$ cat config.mk
export PLATFORM = asap7
export DESIGN_NAME = pixel_pack_fifo_flat
export DESIGN_NICKNAME = d
export VERILOG_FILES = /design/src/rtl/pixel_pack_pkg.sv /design/src/rtl/pixel_pack_fifo_if.sv /design/src/rtl/sync_fifo_fwft.sv /design/src/rtl/pixel_pack_fifo.sv /design/src/flat_wrapper.sv
export SDC_FILE = /design/constraint.sdc
export NUM_CORES = 1
export LEC_CHECK = 0
export BUFFER_PORTS_ARGS = -buffer_cell BUFx4_ASAP7_75t_R
export CORE_UTILIZATION = 26
export CORNER = BC
export CTS_CLUSTER_DIAMETER = 15
export CTS_CLUSTER_SIZE = 24
export DETAILED_ROUTE_END_ITERATION = 16
export SETUP_SLACK_MARGIN = 10.0
export SLEW_MARGIN = 10
export SYNTH_ARGS = -nofsm -noshare
export SYNTH_HDL_FRONTEND = slang
export SYNTH_SLANG_ARGS = --single-unit
$ cat constraint.sdc
# times in ps, capacitances in fF
create_clock -name clk -period 237 [get_ports clk]
set_clock_uncertainty 20 [all_clocks]
set_input_delay 47.4 -clock clk [delete_from_list [all_inputs] [get_ports clk]]
set_output_delay 47.4 -clock clk [all_outputs]
set_load 3 [all_outputs]
$ cat src/rtl/pixel_pack_pkg.sv
// ---------------------------------------------------------------------------
// pixel_pack_pkg
// Shared constants and helpers for the pixel packer:
//   PIX_W          - bits per pixel (fixed at 4)
//   WORD_W         - packed byte width (two pixels)
//   FIRST_PIX_HIGH - nibble order: first pixel of a pair in the high nibble
//   level_width()  - width of an occupancy counter able to hold 0..depth
//   pack_pair()    - assemble a byte from two pixels in the chosen order
// ---------------------------------------------------------------------------
package pixel_pack_pkg;

    localparam int PIX_W          = 4;
    localparam int WORD_W         = 2 * PIX_W;
    localparam int FIRST_PIX_HIGH = 1;

    function automatic int level_width(input int depth);
        return $clog2(depth + 1);
    endfunction

    function automatic logic [WORD_W-1:0] pack_pair(input logic [PIX_W-1:0] first_pix,
                                                    input logic [PIX_W-1:0] second_pix);
        if (FIRST_PIX_HIGH != 0) begin
            return {first_pix, second_pix};
        end
        return {second_pix, first_pix};
    endfunction

endpackage

$ cat src/rtl/pixel_pack_fifo_if.sv
// ---------------------------------------------------------------------------
// pixel_pack_fifo_if
// Bundles the pixel-side and framebuffer-side handshakes of pixel_pack_fifo.
//   flush                          - synchronous frame-start clear
//   pix_valid/pix_data/pix_last    - pixel stream from the engine
//   pix_ready                      - packer can take a pixel this cycle
//   word_valid/word_data/word_ack  - packed-byte stream to the framebuffer
//   level                          - bytes held in the FIFO
//   overflow                       - sticky dropped-pixel flag
// Optional (PIXEL_PACK_FRAME_CNT_EN): frame_pixels, frame_done.
// Modports: slave = the packer itself, master = the surrounding system.
// ---------------------------------------------------------------------------
interface pixel_pack_fifo_if #(
    parameter int DEPTH = 4
);
    import pixel_pack_pkg::*;

    localparam int LVL_W = level_width(DEPTH);

    logic              flush;
    logic              pix_valid;
    logic [PIX_W-1:0]  pix_data;
    logic              pix_last;
    logic              pix_ready;
    logic              word_valid;
    logic [WORD_W-1:0] word_data;
    logic              word_ack;
    logic [LVL_W-1:0]  level;
    logic              overflow;
`ifdef PIXEL_PACK_FRAME_CNT_EN
    logic [15:0]       frame_pixels;
    logic              frame_done;
`endif

    modport slave (
        input  flush, pix_valid, pix_data, pix_last, word_ack,
`ifdef PIXEL_PACK_FRAME_CNT_EN
        output frame_pixels, frame_done,
`endif
        output pix_ready, word_valid, word_data, level, overflow
    );

    modport master (
        output flush, pix_valid, pix_data, pix_last, word_ack,
`ifdef PIXEL_PACK_FRAME_CNT_EN
        input  frame_pixels, frame_done,
`endif
        input  pix_ready, word_valid, word_data, level, overflow
    );

endinterface

$ cat src/rtl/sync_fifo_fwft.sv
// ---------------------------------------------------------------------------
// sync_fifo_fwft
// Generic first-word-fall-through FIFO. The head entry is always visible on
// o_rdata; occupancy is tracked by a level counter and full/empty derive
// from it, so pointers wrap freely modulo DEPTH (DEPTH is a power of two).
// Ports:
//   clk, rst_n  - clock, asynchronous active-low reset
//   i_clear     - synchronous clear, overrides push and pop
//   i_push      - write i_wdata (ignored when full)
//   i_pop       - drop head entry (ignored when empty)
//   o_rdata     - head entry
//   o_level     - entries held
//   o_full/o_empty
// ---------------------------------------------------------------------------
module sync_fifo_fwft
    import pixel_pack_pkg::*;
#(
    parameter  int WIDTH = 8,
    parameter  int DEPTH = 4,
    localparam int PTR_W = $clog2(DEPTH),
    localparam int LVL_W = level_width(DEPTH)
) (
    input  logic             clk,
    input  logic             rst_n,
    input  logic             i_clear,
    input  logic             i_push,
    input  logic [WIDTH-1:0] i_wdata,
    input  logic             i_pop,
    output logic [WIDTH-1:0] o_rdata,
    output logic [LVL_W-1:0] o_level,
    output logic             o_full,
    output logic             o_empty
);

    logic [WIDTH-1:0] r_mem [DEPTH];
    logic [PTR_W-1:0] r_wr_ptr;
    logic [PTR_W-1:0] r_rd_ptr;
    logic [LVL_W-1:0] r_level;

    logic w_full;
    logic w_empty;
    logic w_push;
    logic w_pop;

    assign w_full  = (r_level == LVL_W'(DEPTH));
    assign w_empty = (r_level == '0);
    assign w_push  = i_push && !w_full && !i_clear;
    assign w_pop   = i_pop && !w_empty && !i_clear;

    // Storage is reset so the head reads as zero out of reset.
    always_ff @(posedge clk or negedge rst_n) begin
        if (!rst_n) begin
            for (int i = 0; i < DEPTH; i++) begin
                r_mem[i] <= '0;
            end
        end else if (w_push) begin
            r_mem[r_wr_ptr] <= i_wdata;
        end
    end

    always_ff @(posedge clk or negedge rst_n) begin
        if (!rst_n) begin
            r_wr_ptr <= '0;
            r_rd_ptr <= '0;
            r_level  <= '0;
        end else if (i_clear) begin
            r_wr_ptr <= '0;
            r_rd_ptr <= '0;
            r_level  <= '0;
        end else begin
            if (w_push) begin
                r_wr_ptr <= r_wr_ptr + PTR_W'(1);
            end
            if (w_pop) begin
                r_rd_ptr <= r_rd_ptr + PTR_W'(1);
            end
            case ({w_push, w_pop})
                2'b10:   r_level <= r_level + LVL_W'(1);
                2'b01:   r_level <= r_level - LVL_W'(1);
                default: r_level <= r_level;
            endcase
        end
    end

    assign o_rdata = r_mem[r_rd_ptr];
    assign o_level = r_level;
    assign o_full  = w_full;
    assign o_empty = w_empty;

endmodule

$ cat src/rtl/pixel_pack_fifo.sv
// ---------------------------------------------------------------------------
// pixel_pack_fifo
// Packs 4-bit pixel iteration counts two per byte (first pixel in the high
// nibble) and buffers the bytes in a FWFT FIFO for the framebuffer port.
// Ports:
//   clk    - system clock
//   rst_n  - asynchronous active-low reset
//   bus    - pixel_pack_fifo_if.slave: pixel stream in, byte stream out,
//            flush, level and sticky overflow
// Build option: define PIXEL_PACK_FRAME_CNT_EN to add frame_pixels (accepted
// pixels since flush/reset, saturating) and frame_done (pulse the cycle
// after the last pixel of a frame is accepted).
// ---------------------------------------------------------------------------
module pixel_pack_fifo
    import pixel_pack_pkg::*;
#(
    parameter  int DEPTH = 4,
    localparam int LVL_W = level_width(DEPTH)
) (
    input  logic              clk,
    input  logic              rst_n,
    pixel_pack_fifo_if.slave  bus
);

    logic             r_half;
    logic [PIX_W-1:0] r_pend;
    logic             r_overflow;

    logic              w_pix_ready;
    logic              w_accept;
    logic              w_push;
    logic [WORD_W-1:0] w_word;
    logic              w_lost_last;
    logic              w_fifo_full;
    logic              w_fifo_empty;
    logic [LVL_W-1:0]  w_level;
    logic [WORD_W-1:0] w_head;

    // A first nibble only needs the half-slot, so it is taken even when the
    // FIFO is full. Registered state only: a same-cycle pop frees nothing.
    assign w_pix_ready = !r_half || !w_fifo_full;
    assign w_accept    = bus.pix_valid && w_pix_ready;

    always_comb begin
        w_push = 1'b0;
        w_word = pack_pair(r_pend, bus.pix_data);
        if (w_accept) begin
            if (r_half) begin
                w_push = 1'b1;
            end else if (bus.pix_last) begin
                w_push = 1'b1;
                w_word = pack_pair(bus.pix_data, {PIX_W{1'b0}});
            end
        end
    end

    // An odd final pixel arriving with the FIFO full has nowhere to go; it
    // is lost and flagged like any other dropped pixel.
    assign w_lost_last = w_accept && !r_half && bus.pix_last && w_fifo_full;

    always_ff @(posedge clk or negedge rst_n) begin
        if (!rst_n) begin
            r_half     <= 1'b0;
            r_pend     <= '0;
            r_overflow <= 1'b0;
        end else if (bus.flush) begin
            r_half     <= 1'b0;
            r_pend     <= '0;
            r_overflow <= 1'b0;
        end else begin
            if (w_accept) begin
                if (r_half) begin
                    r_half <= 1'b0;
                end else if (!bus.pix_last) begin
                    r_half <= 1'b1;
                    r_pend <= bus.pix_data;
                end
            end
            if ((bus.pix_valid && !w_pix_ready) || w_lost_last) begin
                r_overflow <= 1'b1;
            end
        end
    end

    sync_fifo_fwft #(
        .WIDTH (WORD_W),
        .DEPTH (DEPTH)
    ) u_fifo (
        .clk     (clk),
        .rst_n   (rst_n),
        .i_clear (bus.flush),
        .i_push  (w_push),
        .i_wdata (w_word),
        .i_pop   (bus.word_ack),
        .o_rdata (w_head),
        .o_level (w_level),
        .o_full  (w_fifo_full),
        .o_empty (w_fifo_empty)
    );

    assign bus.pix_ready  = w_pix_ready;
    assign bus.word_valid = !w_fifo_empty;
    assign bus.word_data  = w_head;
    assign bus.level      = w_level;
    assign bus.overflow   = r_overflow;

`ifdef PIXEL_PACK_FRAME_CNT_EN
    logic [15:0] r_frame_pixels;
    logic        r_frame_done;

    always_ff @(posedge clk or negedge rst_n) begin
        if (!rst_n) begin
            r_frame_pixels <= '0;
            r_frame_done   <= 1'b0;
        end else if (bus.flush) begin
            r_frame_pixels <= '0;
            r_frame_done   <= 1'b0;
        end else begin
            if (w_accept && (r_frame_pixels != 16'hFFFF)) begin
                r_frame_pixels <= r_frame_pixels + 16'd1;
            end
            r_frame_done <= w_accept && bus.pix_last;
        end
    end

    assign bus.frame_pixels = r_frame_pixels;
    assign bus.frame_done   = r_frame_done;
`endif

endmodule

$ cat src/flat_wrapper.sv
// flat-port wrapper written by rule: the top's interface ports become plain ports
module pixel_pack_fifo_flat import pixel_pack_pkg::*;
#(
    parameter  int DEPTH = 4,
    localparam int LVL_W = level_width(DEPTH)
)
  (clk, rst_n, bus_flush, bus_pix_valid, bus_pix_data, bus_pix_last, bus_word_ack, bus_pix_ready, bus_word_valid, bus_word_data, bus_level, bus_overflow);
  pixel_pack_fifo_if #(.DEPTH(DEPTH)) bus_i ();
  input  logic clk;
  input  logic rst_n;
  input wire logic [$bits(bus_i.flush)-1:0] bus_flush;
  input wire logic [$bits(bus_i.pix_valid)-1:0] bus_pix_valid;
  input wire logic [$bits(bus_i.pix_data)-1:0] bus_pix_data;
  input wire logic [$bits(bus_i.pix_last)-1:0] bus_pix_last;
  input wire logic [$bits(bus_i.word_ack)-1:0] bus_word_ack;
  output wire logic [$bits(bus_i.pix_ready)-1:0] bus_pix_ready;
  output wire logic [$bits(bus_i.word_valid)-1:0] bus_word_valid;
  output wire logic [$bits(bus_i.word_data)-1:0] bus_word_data;
  output wire logic [$bits(bus_i.level)-1:0] bus_level;
  output wire logic [$bits(bus_i.overflow)-1:0] bus_overflow;
  assign bus_i.flush = bus_flush;
  assign bus_i.pix_valid = bus_pix_valid;
  assign bus_i.pix_data = bus_pix_data;
  assign bus_i.pix_last = bus_pix_last;
  assign bus_i.word_ack = bus_word_ack;
  assign bus_pix_ready = bus_i.pix_ready;
  assign bus_word_valid = bus_i.word_valid;
  assign bus_word_data = bus_i.word_data;
  assign bus_level = bus_i.level;
  assign bus_overflow = bus_i.overflow;
  pixel_pack_fifo #(.DEPTH(DEPTH)) u_core (.clk(clk), .rst_n(rst_n), .bus(bus_i));
endmodule
==> results.sh, run 1 <==
export IMPL_place_congestion=0.523
export IMPL_synth_area_leaders="DFFASRHQNx1, NAND2x1, OA21x2, AO21x1, OA211x2"
export IMPL_avgRoutedWirePerCell_microns=1.64
export IMPL_via_per_inst=5.81
export IMPL_cp_end_kind="output pin"
export IMPL_async_flop_share_pct=100
export IMPL_nets=344
export IMPL_synth_top_area_share_pct=46.1
export IMPL_die_area_sq_um=194
export IMPL_grt_max_degree=46
export IMPL_critical_path_class="reg2out"
export IMPL_min_period_ps=256
export IMPL_cp_required_ps=170
export IMPL_r2r_slack_ps=35
export IMPL_vias=2448
export IMPL_area_delta_synth_final_pct=21.4
export IMPL_drc=0
export IMPL_min_path_type="in2async"
export IMPL_clkSlewWorstSetupHoldPaths_ps=20
export IMPL_hpwl_microns=455
export IMPL_ys_warn_count=1
export IMPL_placeableCoreArea_sq_um=138
export IMPL_totalWireLength_microns=692
export IMPL_netlist_area_sq_um=37.0
export IMPL_postSynthCellCount=259
export IMPL_ys_seq_area_share_pct=46.1
export IMPL_drtIter0Drc=28
export IMPL_place_area_sq_um=42.1
export IMPL_start_kind="flop"
export IMPL_clock_latency_ps=43
export IMPL_final_util_pct=32.5
export IMPL_dieWidth_microns=13.9
export IMPL_ioPinCount=24
export IMPL_status="finished, violations left"
export IMPL_drive_gt1_share_pct=34.6
export IMPL_num_rows=43
export IMPL_drv_cap=0
export IMPL_port_buffers=23
export IMPL_worst_pin_slew_ps=89.7
export IMPL_max_clock_freq_mhz=3900
export IMPL_p_leak_uw=0.0255
export IMPL_p_total_uw=790
export IMPL_ys_flop_type="DFFASRHQNx1"
export IMPL_syn_avg_cell_area_sq_um=0.143
export IMPL_slew_headroom_pct=72.0
export IMPL_die_y_microns=13.9
export IMPL_initial_core_util_pct=26.8
export IMPL_power_ir_vdd_worst_v=0.00353
export IMPL_ant_nets=0
export IMPL_clock_sinks=45
export IMPL_power_density_nw_per_um2=17600
export IMPL_setup_viol=8
export IMPL_first_pass_iters=2
export IMPL_cts_root_buf="BUFx4"
export IMPL_ys_ff_latch=45
export IMPL_track_usage_pct=4.36
export IMPL_finalMaxSlewViolations=0
export IMPL_grt_pass1_vias=2219
export IMPL_h_tree_depth=2
export IMPL_cp_max_fo=8
export IMPL_setup_ws_ps=-19.3
export IMPL_clockBufferDepth=2
export IMPL_cts_tree="done"
export IMPL_numCtsBuffers=5
export IMPL_rsz0062_at_grt="true"
export IMPL_antenna_cells=0
export IMPL_hold_viol=0
export IMPL_finalInstanceArea_sq_um=44.9
export IMPL_synth_distinct_cells=28
export IMPL_critPathArrivalTime_ps=189
export IMPL_grt_overflow=0
export IMPL_min_period_over_period_pct=108
export IMPL_synth_top_area_cell="DFFASRHQNx1"
export IMPL_grt_pass1_wl_mm=1.10
export IMPL_violations="negative setup slack"
## report_power, final
part           total, uW  switching [uW]  internal, uW
Combinational        244             104           140
Sequential           346            41.5           305
Clock                200            98.9           102
## cells in the mapped netlist (2+ instances only)
| cell | count |
|---|---|
| AO21x1 | 23 |
| AND2x2 | 7 |
| BUFx6f | 5 |
| INVx1 | 28 |
| XOR2x2 | 2 |
| BUFx12f | 4 |
| DFFASRHQNx1 | 45 |
| OR3x1 | 7 |
| OR4x1 | 4 |
| NOR2x1 | 12 |
| OA211x2 | 12 |
| BUFx2 | 10 |
| OA21x2 | 33 |
| AND3x1 | 6 |
| NAND2x1 | 46 |
| OAI21x1 | 2 |
| AOI21x1 | 2 |
## repair_timing
item	CTS	global route
gates cloned	0	3
setup buffers	3	5
pin swaps	1	0
hold endpoints to repair	17	0
endpoints found under the setup margin	10	10
resized for setup	14	8
hold buffers	2	0
## critical path: stages (launching register included)
cell	delay (ps)
DFFASRHQNx1	45
BUFx3	20
BUFx4f	20
OA211x2	25
AO21x1	18
BUFx4f	15
## path summary, 6_finish.rpt
| path | from | depth (start not counted) | to |
|---|---|---|---|
| max | u_core.u_fifo.r_rd_ptr[1]$_DFFE_PN0P_ | 5 | bus_word_data[3] |
| min | rst_n | 2 | u_core.u_fifo.r_mem[11]$_DFFE_PN0P_ |
| max reg2reg | u_core.r_half$_DFFE_PN0P_ | 5 | u_core.u_fifo.r_mem[31]$_DFFE_PN0P_ |
| min reg2reg | u_core.bus.overflow$_DFFE_PN0P_ | 1 | u_core.bus.overflow$_DFFE_PN0P_ |
| max in group asynchronous | rst_n | 2 | u_core.u_fifo.r_rd_ptr[0]$_DFFE_PN0P_ |
| min in group clk | bus_flush | 3 | u_core.r_half$_DFFE_PN0P_ |
## kinds of logic (layout without fill, tap and decap cells)
| group | count (synthesis) | after routing | synth area share [%] |
|---|---|---|---|
| buffers and inverters | 48 | 80 | 10.2 |
| DFF | 45 | 45 | 46.1 |
| xor gates and xnor gates | 3 | 3 | 1.30 |
| and+or+nand+nor | 88 | 88 | 21.6 |
| other | 1 | 45 | 0.118 |
| AOI/OAI and AO/OA | 74 | 74 | 20.6 |
## routing by layer
layer  global-route usage (%)  wire (microns)
M2                       9.62             284
M3                       9.04             349
M4                       1.31              42
M5                       1.24              16
M6                          0               0
M7                          0               0
## flip-flops by register name (all words and copies together) (netlist names)
register	cells
u_core.bus.overflow	1
u_core.u_fifo.r_rd_ptr	2
u_core.r_half	1
u_core.u_fifo.r_mem	32
u_core.r_pend	4
u_core.u_fifo.r_wr_ptr	2
u_core.u_fifo.o_level	3
## cell type report
class	instances	area [sq um]
Clock buffer	7	0.919
Tie cell	45	1.97
Fill cell	664	93.0
Inverter	29	1.31
Tap cell	86	2.51
Timing Repair Buffer	43	4.65
Sequential cell	45	17.1
Clock inverter	1	0.102
Multi-Input combinational cell	165	16.4
## cells in the final DEF, fill, tap and decap left out, types with 3 or more instances in the layout
| cell | synthesis | routed |
|---|---|---|
| AND2x2 | 7 | 7 |
| AND3x1 | 6 | 5 |
| AO21x1 | 23 | 23 |
| BUFx3 | 0 | 11 |
| BUFx4 | 0 | 18 |
| BUFx4f | 0 | 11 |
| BUFx6f | 5 | 5 |
| DFFASRHQNx1 | 45 | 45 |
| INVx1 | 28 | 26 |
| INVx2 | 1 | 3 |
| NAND2x1 | 46 | 45 |
| NOR2x1 | 12 | 12 |
| OA211x2 | 12 | 12 |
| OA21x2 | 33 | 33 |
| OR3x1 | 7 | 7 |
| OR4x1 | 4 | 4 |
| TIEHIx1 | 1 | 45 |
## per-stage QoR
step | TNS [ps] | hold slack, ps | setup WS [ps] | instances
floorplan | 0 | 10.5 | 29.5 | 303
global placement | 0 | 19.7 | 18.5 | 400
detailed placement | 0 | 20.0 | 16.5 | 400
CTS | -123 | 4.41 | -17.7 | 413
global route | -198 | 3.24 | -26.0 | 421
finish | -136 | 4.73 | -19.3 | 421
Note: power is estimated with default switching activity, not from simulation.
==> run 2, diff against run 1 <==
GPL_TIMING_DRIVEN = 0   (was not set)
MAX_ROUTING_LAYER = M5   (was not set)
==> results.sh, run 2 (synthesis gave the netlist of run 1 again) <==
export IMPL_status="finished, violations left"
export IMPL_violations="negative setup slack"
export IMPL_clock_latency_ps=43
export IMPL_clkSlewWorstSetupHoldPaths_ps=19
export IMPL_p_leak_uw=0.0281
export IMPL_power_frac_clock_pct=25.6
export IMPL_hpwl_microns=494
export IMPL_avgRoutedWirePerCell_microns=1.60
export IMPL_cp_end_kind="output pin"
export IMPL_ant_nets=0
export IMPL_drv_cap=0
export IMPL_dieWidth_microns=13.9
export IMPL_wl_m3_microns=342
export IMPL_largest_reg_flops=32
export IMPL_p_seq_share_pct=43.2
export IMPL_antenna_cells=0
export IMPL_setup_ws_ps=-18.3
export IMPL_min_period_ps=255
export IMPL_h_tree_depth=2
export IMPL_min_path_type="in2reg"
export IMPL_clock_sinks=45
export IMPL_whs_ps=6.94
export IMPL_drtIter0Drc=99
export IMPL_tns_ps=-131
export IMPL_placed_cells=410
export IMPL_grt_pass1_wl_mm=1.10
export IMPL_largest_register="u_core.u_fifo.r_mem"
export IMPL_min_period_over_period_pct=108
export IMPL_num_rows=43
export IMPL_drc=0
export IMPL_clockBufferDepth=2
export IMPL_final_cell_mix="NAND2x1, DFFASRHQNx1, TIEHIx1"
export IMPL_power_ir_vdd_worst_v=0.00398
export IMPL_port_buffers=21
export IMPL_totalWireLength_microns=683
export IMPL_rsz0062_at_grt="true"
export IMPL_grt_pass1_vias=2235
export IMPL_cp_required_ps=170
export IMPL_wl_m4_microns=30
export IMPL_wl_m2_microns=291
export IMPL_final_util_pct=33.5
export IMPL_cp_max_fo=7
export IMPL_first_pass_iters=3
export IMPL_slew_headroom_pct=72.3
export IMPL_swShare_pct=29.7
export IMPL_worst_pin_slew_ps=88.5
export IMPL_top_layer="M5"
export IMPL_area_delta_synth_final_pct=24.8
export IMPL_die_area_sq_um=194
export IMPL_grt_overflow=0
export IMPL_grt_max_degree=46
export IMPL_combinationalPowerShare_pct=31.2
export IMPL_die_y_microns=13.9
export IMPL_numCtsBuffers=5
export IMPL_nets=349
export IMPL_ioPinCount=24
export IMPL_max_clock_freq_mhz=3920
export IMPL_power_density_nw_per_um2=17300
export IMPL_hold_viol=0
export IMPL_cts_root_buf="BUFx4"
export IMPL_start_kind="flop"
export IMPL_setup_viol=8
export IMPL_track_usage_pct=5.82
export IMPL_initial_core_util_pct=26.8
export IMPL_p_switching_uw=237
export IMPL_cts_tree="done"
export IMPL_via_per_inst=5.74
export IMPL_critPathArrivalTime_ps=188
export IMPL_finalMaxSlewViolations=0
export IMPL_place_congestion=0.599
export IMPL_drive_gt1_share_pct=35.3
export IMPL_finalNonFillerCells=426
export IMPL_critical_path_class="reg2out"
export IMPL_vias=2446
export IMPL_placeableCoreArea_sq_um=138
export IMPL_p_total_uw=797
export IMPL_p_int_uw=560
run 2: cell count changes in the layout (fill, tap and decap cells not counted), moves of 2 or more:
cell,previous run,this run
BUFx12f,0,4
BUFx2,2,7
BUFx3,11,6
BUFx4,18,20
BUFx4f,11,5
BUFx6f,5,12
INVx2,3,1
run 2: per-stage QoR:
step	cell area (sq um)	worst slack (ps)
finish	46.1	-18.3
global route	46.1	-23.5
CTS	45.8	-17.5
detailed placement	43.6	5.31
global placement	43.6	3.91
floorplan	38.9	29.5
run 2: worst paths after layout:
check,end,depth (start not counted),slack [ps],from
max in group asynchronous,u_core.u_fifo.r_mem[6]$_DFFE_PN0P_,2,166,rst_n
min in group asynchronous,u_core.u_fifo.r_mem[9]$_DFFE_PN0P_,2,7,rst_n
worst min register to register,u_core.bus.overflow$_DFFE_PN0P_,1,19,u_core.bus.overflow$_DFFE_PN0P_
worst max-delay path,bus_word_data[3],6,-18,u_core.u_fifo.r_rd_ptr[1]$_DFFE_PN0P_
worst max register to register,u_core.u_fifo.r_mem[22]$_DFFE_PN0P_,7,24,u_core.u_fifo.o_level[0]$_DFFE_PN0P_
worst min-delay path,u_core.r_half$_DFFE_PN0P_,3,7,bus_pix_valid
run 2: power groups by stage:
stage	clock, uW	combinational [uW]	sequential [uW]
floorplan	0	189	348
global placement	0	242	351
detailed placement	0	243	351
CTS	207	250	344
global route	216	262	346
finish	204	248	344
run 2: area by class of cell:
cell class	instances	area [sq um]
fill	666	91.8
tap	86	2.51
clock buffer	8	1.05
buffer	19	2.96
multi-input combinational	165	16.4
inverter	29	1.31
sequential	45	17.1
timing repair buffer	29	2.92
tie	45	1.97
run 2: worst max-delay path, stage by stage (launching register included):
cell and delay [ps]:
DFFASRHQNx1 44, BUFx6f 18, BUFx6f 16, NAND2x1 6
OA211x2 25, AO21x1 18, BUFx4f 15
run 2: repair_timing:
action / in CTS / in global routing
cloned: 1 / 0
resized for setup: 27 / 3
pin swaps: 0 / 1
hold buffers: 3 / 0
setup buffers: 2 / 2
endpoints found under the hold margin: 5 / 0
setup endpoints to repair: 10 / 10
run 2: per-layer routing:
metal,vias to the layer above,GRT usage (%)
M1,956,-
M2,1372,10.5
M3,96,8.99
M4,22,1.01
M5,0,1.22
M6,0,-
M7,-,-
==> run 3, diff against run 2 <==
PLACE_DENSITY = 0.5   (was not set)
SLEW_MARGIN = not set   (was 10)
==> results.sh, run 3 (synthesis gave the netlist of run 1 again) <==
export IMPL_status="finished, violations left"
export IMPL_violations="negative setup slack"
export IMPL_drv_cap=0
export IMPL_p_switching_uw=244
export IMPL_ioPinCount=24
export IMPL_min_period_over_period_pct=107
export IMPL_hpwl_microns=513
export IMPL_p_int_uw=533
export IMPL_port_buffers=21
export IMPL_clock_latency_ps=43
export IMPL_dp_slack_ps=1.34
export IMPL_finalMaxSlewViolations=0
export IMPL_initial_core_util_pct=26.8
export IMPL_num_rows=43
export IMPL_die_area_sq_um=194
export IMPL_holdCritStartpoint="bus_pix_valid"
export IMPL_h_tree_depth=2
export IMPL_largest_reg_flops=32
export IMPL_tns_ps=-113
export IMPL_drive_gt1_share_pct=37.1
export IMPL_nets=357
export IMPL_first_pass_iters=3
export IMPL_hold_depth=3
export IMPL_r2r_end="u_core.u_fifo.r_mem[22]$_DFFE_PN0P_"
export IMPL_p_seq_share_pct=44.4
export IMPL_cpMaxStageDelayCell="DFFASRHQNx1"
export IMPL_largest_register="u_core.u_fifo.r_mem"
export IMPL_totalWireLength_microns=750
export IMPL_hold_end="u_core.r_half$_DFFE_PN0P_"
export IMPL_max_stage_delay_ps=44
export IMPL_setup_ws_ps=-15.7
export IMPL_cp_max_fo=7
export IMPL_swShare_pct=31.4
export IMPL_wl_m3_microns=365
export IMPL_power_density_nw_per_um2=16600
export IMPL_grt_pass1_wl_mm=1.20
export IMPL_critical_path_class="reg2out"
export IMPL_placeableCoreArea_sq_um=138
export IMPL_clockBufferDepth=2
export IMPL_slew_headroom_pct=71.5
export IMPL_area_delta_synth_final_pct=26.6
export IMPL_min_path_type="in2reg"
export IMPL_power_ir_vdd_worst_v=0.00394
export IMPL_track_usage_pct=6.46
export IMPL_place_congestion=0.540
export IMPL_wl_m4_microns=38
export IMPL_p_total_uw=777
export IMPL_die_y_microns=13.9
export IMPL_hold_viol=0
export IMPL_finalInstanceArea_sq_um=46.8
export IMPL_setup_viol=8
export IMPL_drtIter0Drc=61
export IMPL_cp_end_kind="output pin"
export IMPL_place_area_sq_um=43.6
export IMPL_grt_pass1_vias=2341
export IMPL_grt_overflow=0
export IMPL_max_clock_freq_mhz=3960
export IMPL_power_frac_clock_pct=23.4
export IMPL_critPathArrivalTime_ps=185
export IMPL_cts_tree="done"
export IMPL_rsz0062_at_grt="true"
export IMPL_numCtsBuffers=5
export IMPL_grt_max_degree=46
export IMPL_cts_root_buf="BUFx4"
export IMPL_min_period_ps=253
export IMPL_avgRoutedWirePerCell_microns=1.73
export IMPL_wl_m2_microns=332
export IMPL_r2r_slack_ps=14
export IMPL_p_leak_uw=0.0292
export IMPL_drc=0
export IMPL_vias=2469
export IMPL_path_cells="BUFx6f > BUFx3 > NAND2x1 > OA211x2 > AO21x1 > BUFx4"
export IMPL_via_per_inst=5.69
export IMPL_ff2ff_path_depth=8
export IMPL_ant_nets=0
export IMPL_antenna_cells=0
export IMPL_clock_sinks=45
export IMPL_clkSlewWorstSetupHoldPaths_ps=20
export IMPL_r2r_start="u_core.u_fifo.o_level[2]$_DFFE_PN0P_"
export IMPL_final_cell_mix="DFFASRHQNx1, TIEHIx1, NAND2x1"
export IMPL_start_kind="flop"
export IMPL_dieWidth_microns=13.9
export IMPL_combinationalPowerShare_pct=32.2
export IMPL_worst_pin_slew_ps=91.4
export IMPL_cp_required_ps=170
run 3: cell types whose count changed in the layout (fill, tap and decap cells not counted), sizes merged:
cell,delta
INV,+2
BUF,+6
run 3: worst max-delay path: cells and delay by family (launching register included):
family / cells / cell delay, ps
and+or+nand+nor: 1 / 5
buffers and inverters: 3 / 51
AOI/OAI and AO/OA: 2 / 41
DFF: 1 / 44
run 3: layout make-up:
class,count,area (sq um)
buffer,19,3.05
sequential,45,17.1
tie,45,1.97
tap,86,2.51
multi-input combinational,165,16.4
fill,686,91.1
timing repair buffer,37,3.62
clock buffer,6,0.744
inverter,29,1.31
clock inverter,2,0.146
run 3: worst max path at each step:
stage	slack, ps	startpoint	endpoint	depth (start not counted)
after CTS	-17	u_core.u_fifo.r_rd_ptr[1]$_DFFE_PN0P_	bus_word_data[1]	6
final	-16	u_core.u_fifo.r_rd_ptr[1]$_DFFE_PN0P_	bus_word_data[4]	6
after floorplan	30	u_core.u_fifo.r_rd_ptr[1]$_DFFE_PN0P_	bus_word_data[0]	5
after global routing	-22	u_core.u_fifo.r_rd_ptr[1]$_DFFE_PN0P_	bus_word_data[7]	6
after global placement	1	u_core.u_fifo.r_rd_ptr[0]$_DFFE_PN0P_	bus_word_data[7]	5
after detailed placement	1	u_core.u_fifo.r_rd_ptr[0]$_DFFE_PN0P_	bus_word_data[7]	5
run 3: through the flow:
step	utilization, %	instances	hold WS (ps)
6_report	34.0	434	6.43
5_1_grt	34.0	434	5.55
4_1_cts	33.4	428	5.44
3_5_place_dp	31.6	410	18.9
3_3_place_gp	31.6	410	18.4
2_1_floorplan	-	303	10.5
run 3: what timing repair did:
action | in CTS | in global routing
pin swaps | 1 | 4
setup buffers | 6 | 6
hold endpoints to repair | 7 | 0
hold buffers | 3 | 0
endpoints found under the setup margin | 10 | 10
resized for setup | 27 | 5
gates cloned | 1 | 0
run 3: metal layers:
layer | vias up | share of wire [%] | global-route usage [%]
M2 | 1398 | 44 | 12.1
M5 | 0 | 2.0 | 1.16
M3 | 83 | 49 | 9.81
M4 | 16 | 5.1 | 1.01
M7 | - | 0 | -
M1 | 972 | - | -
M6 | 0 | 0 | -
run 3: power by group through the flow:
stage	sequential, uW	combinational [uW]	clock, uW
detailed placement	351	242	0
global route	348	264	194
finish	345	250	182
global placement	351	241	0
floorplan	348	189	0
CTS	344	249	186
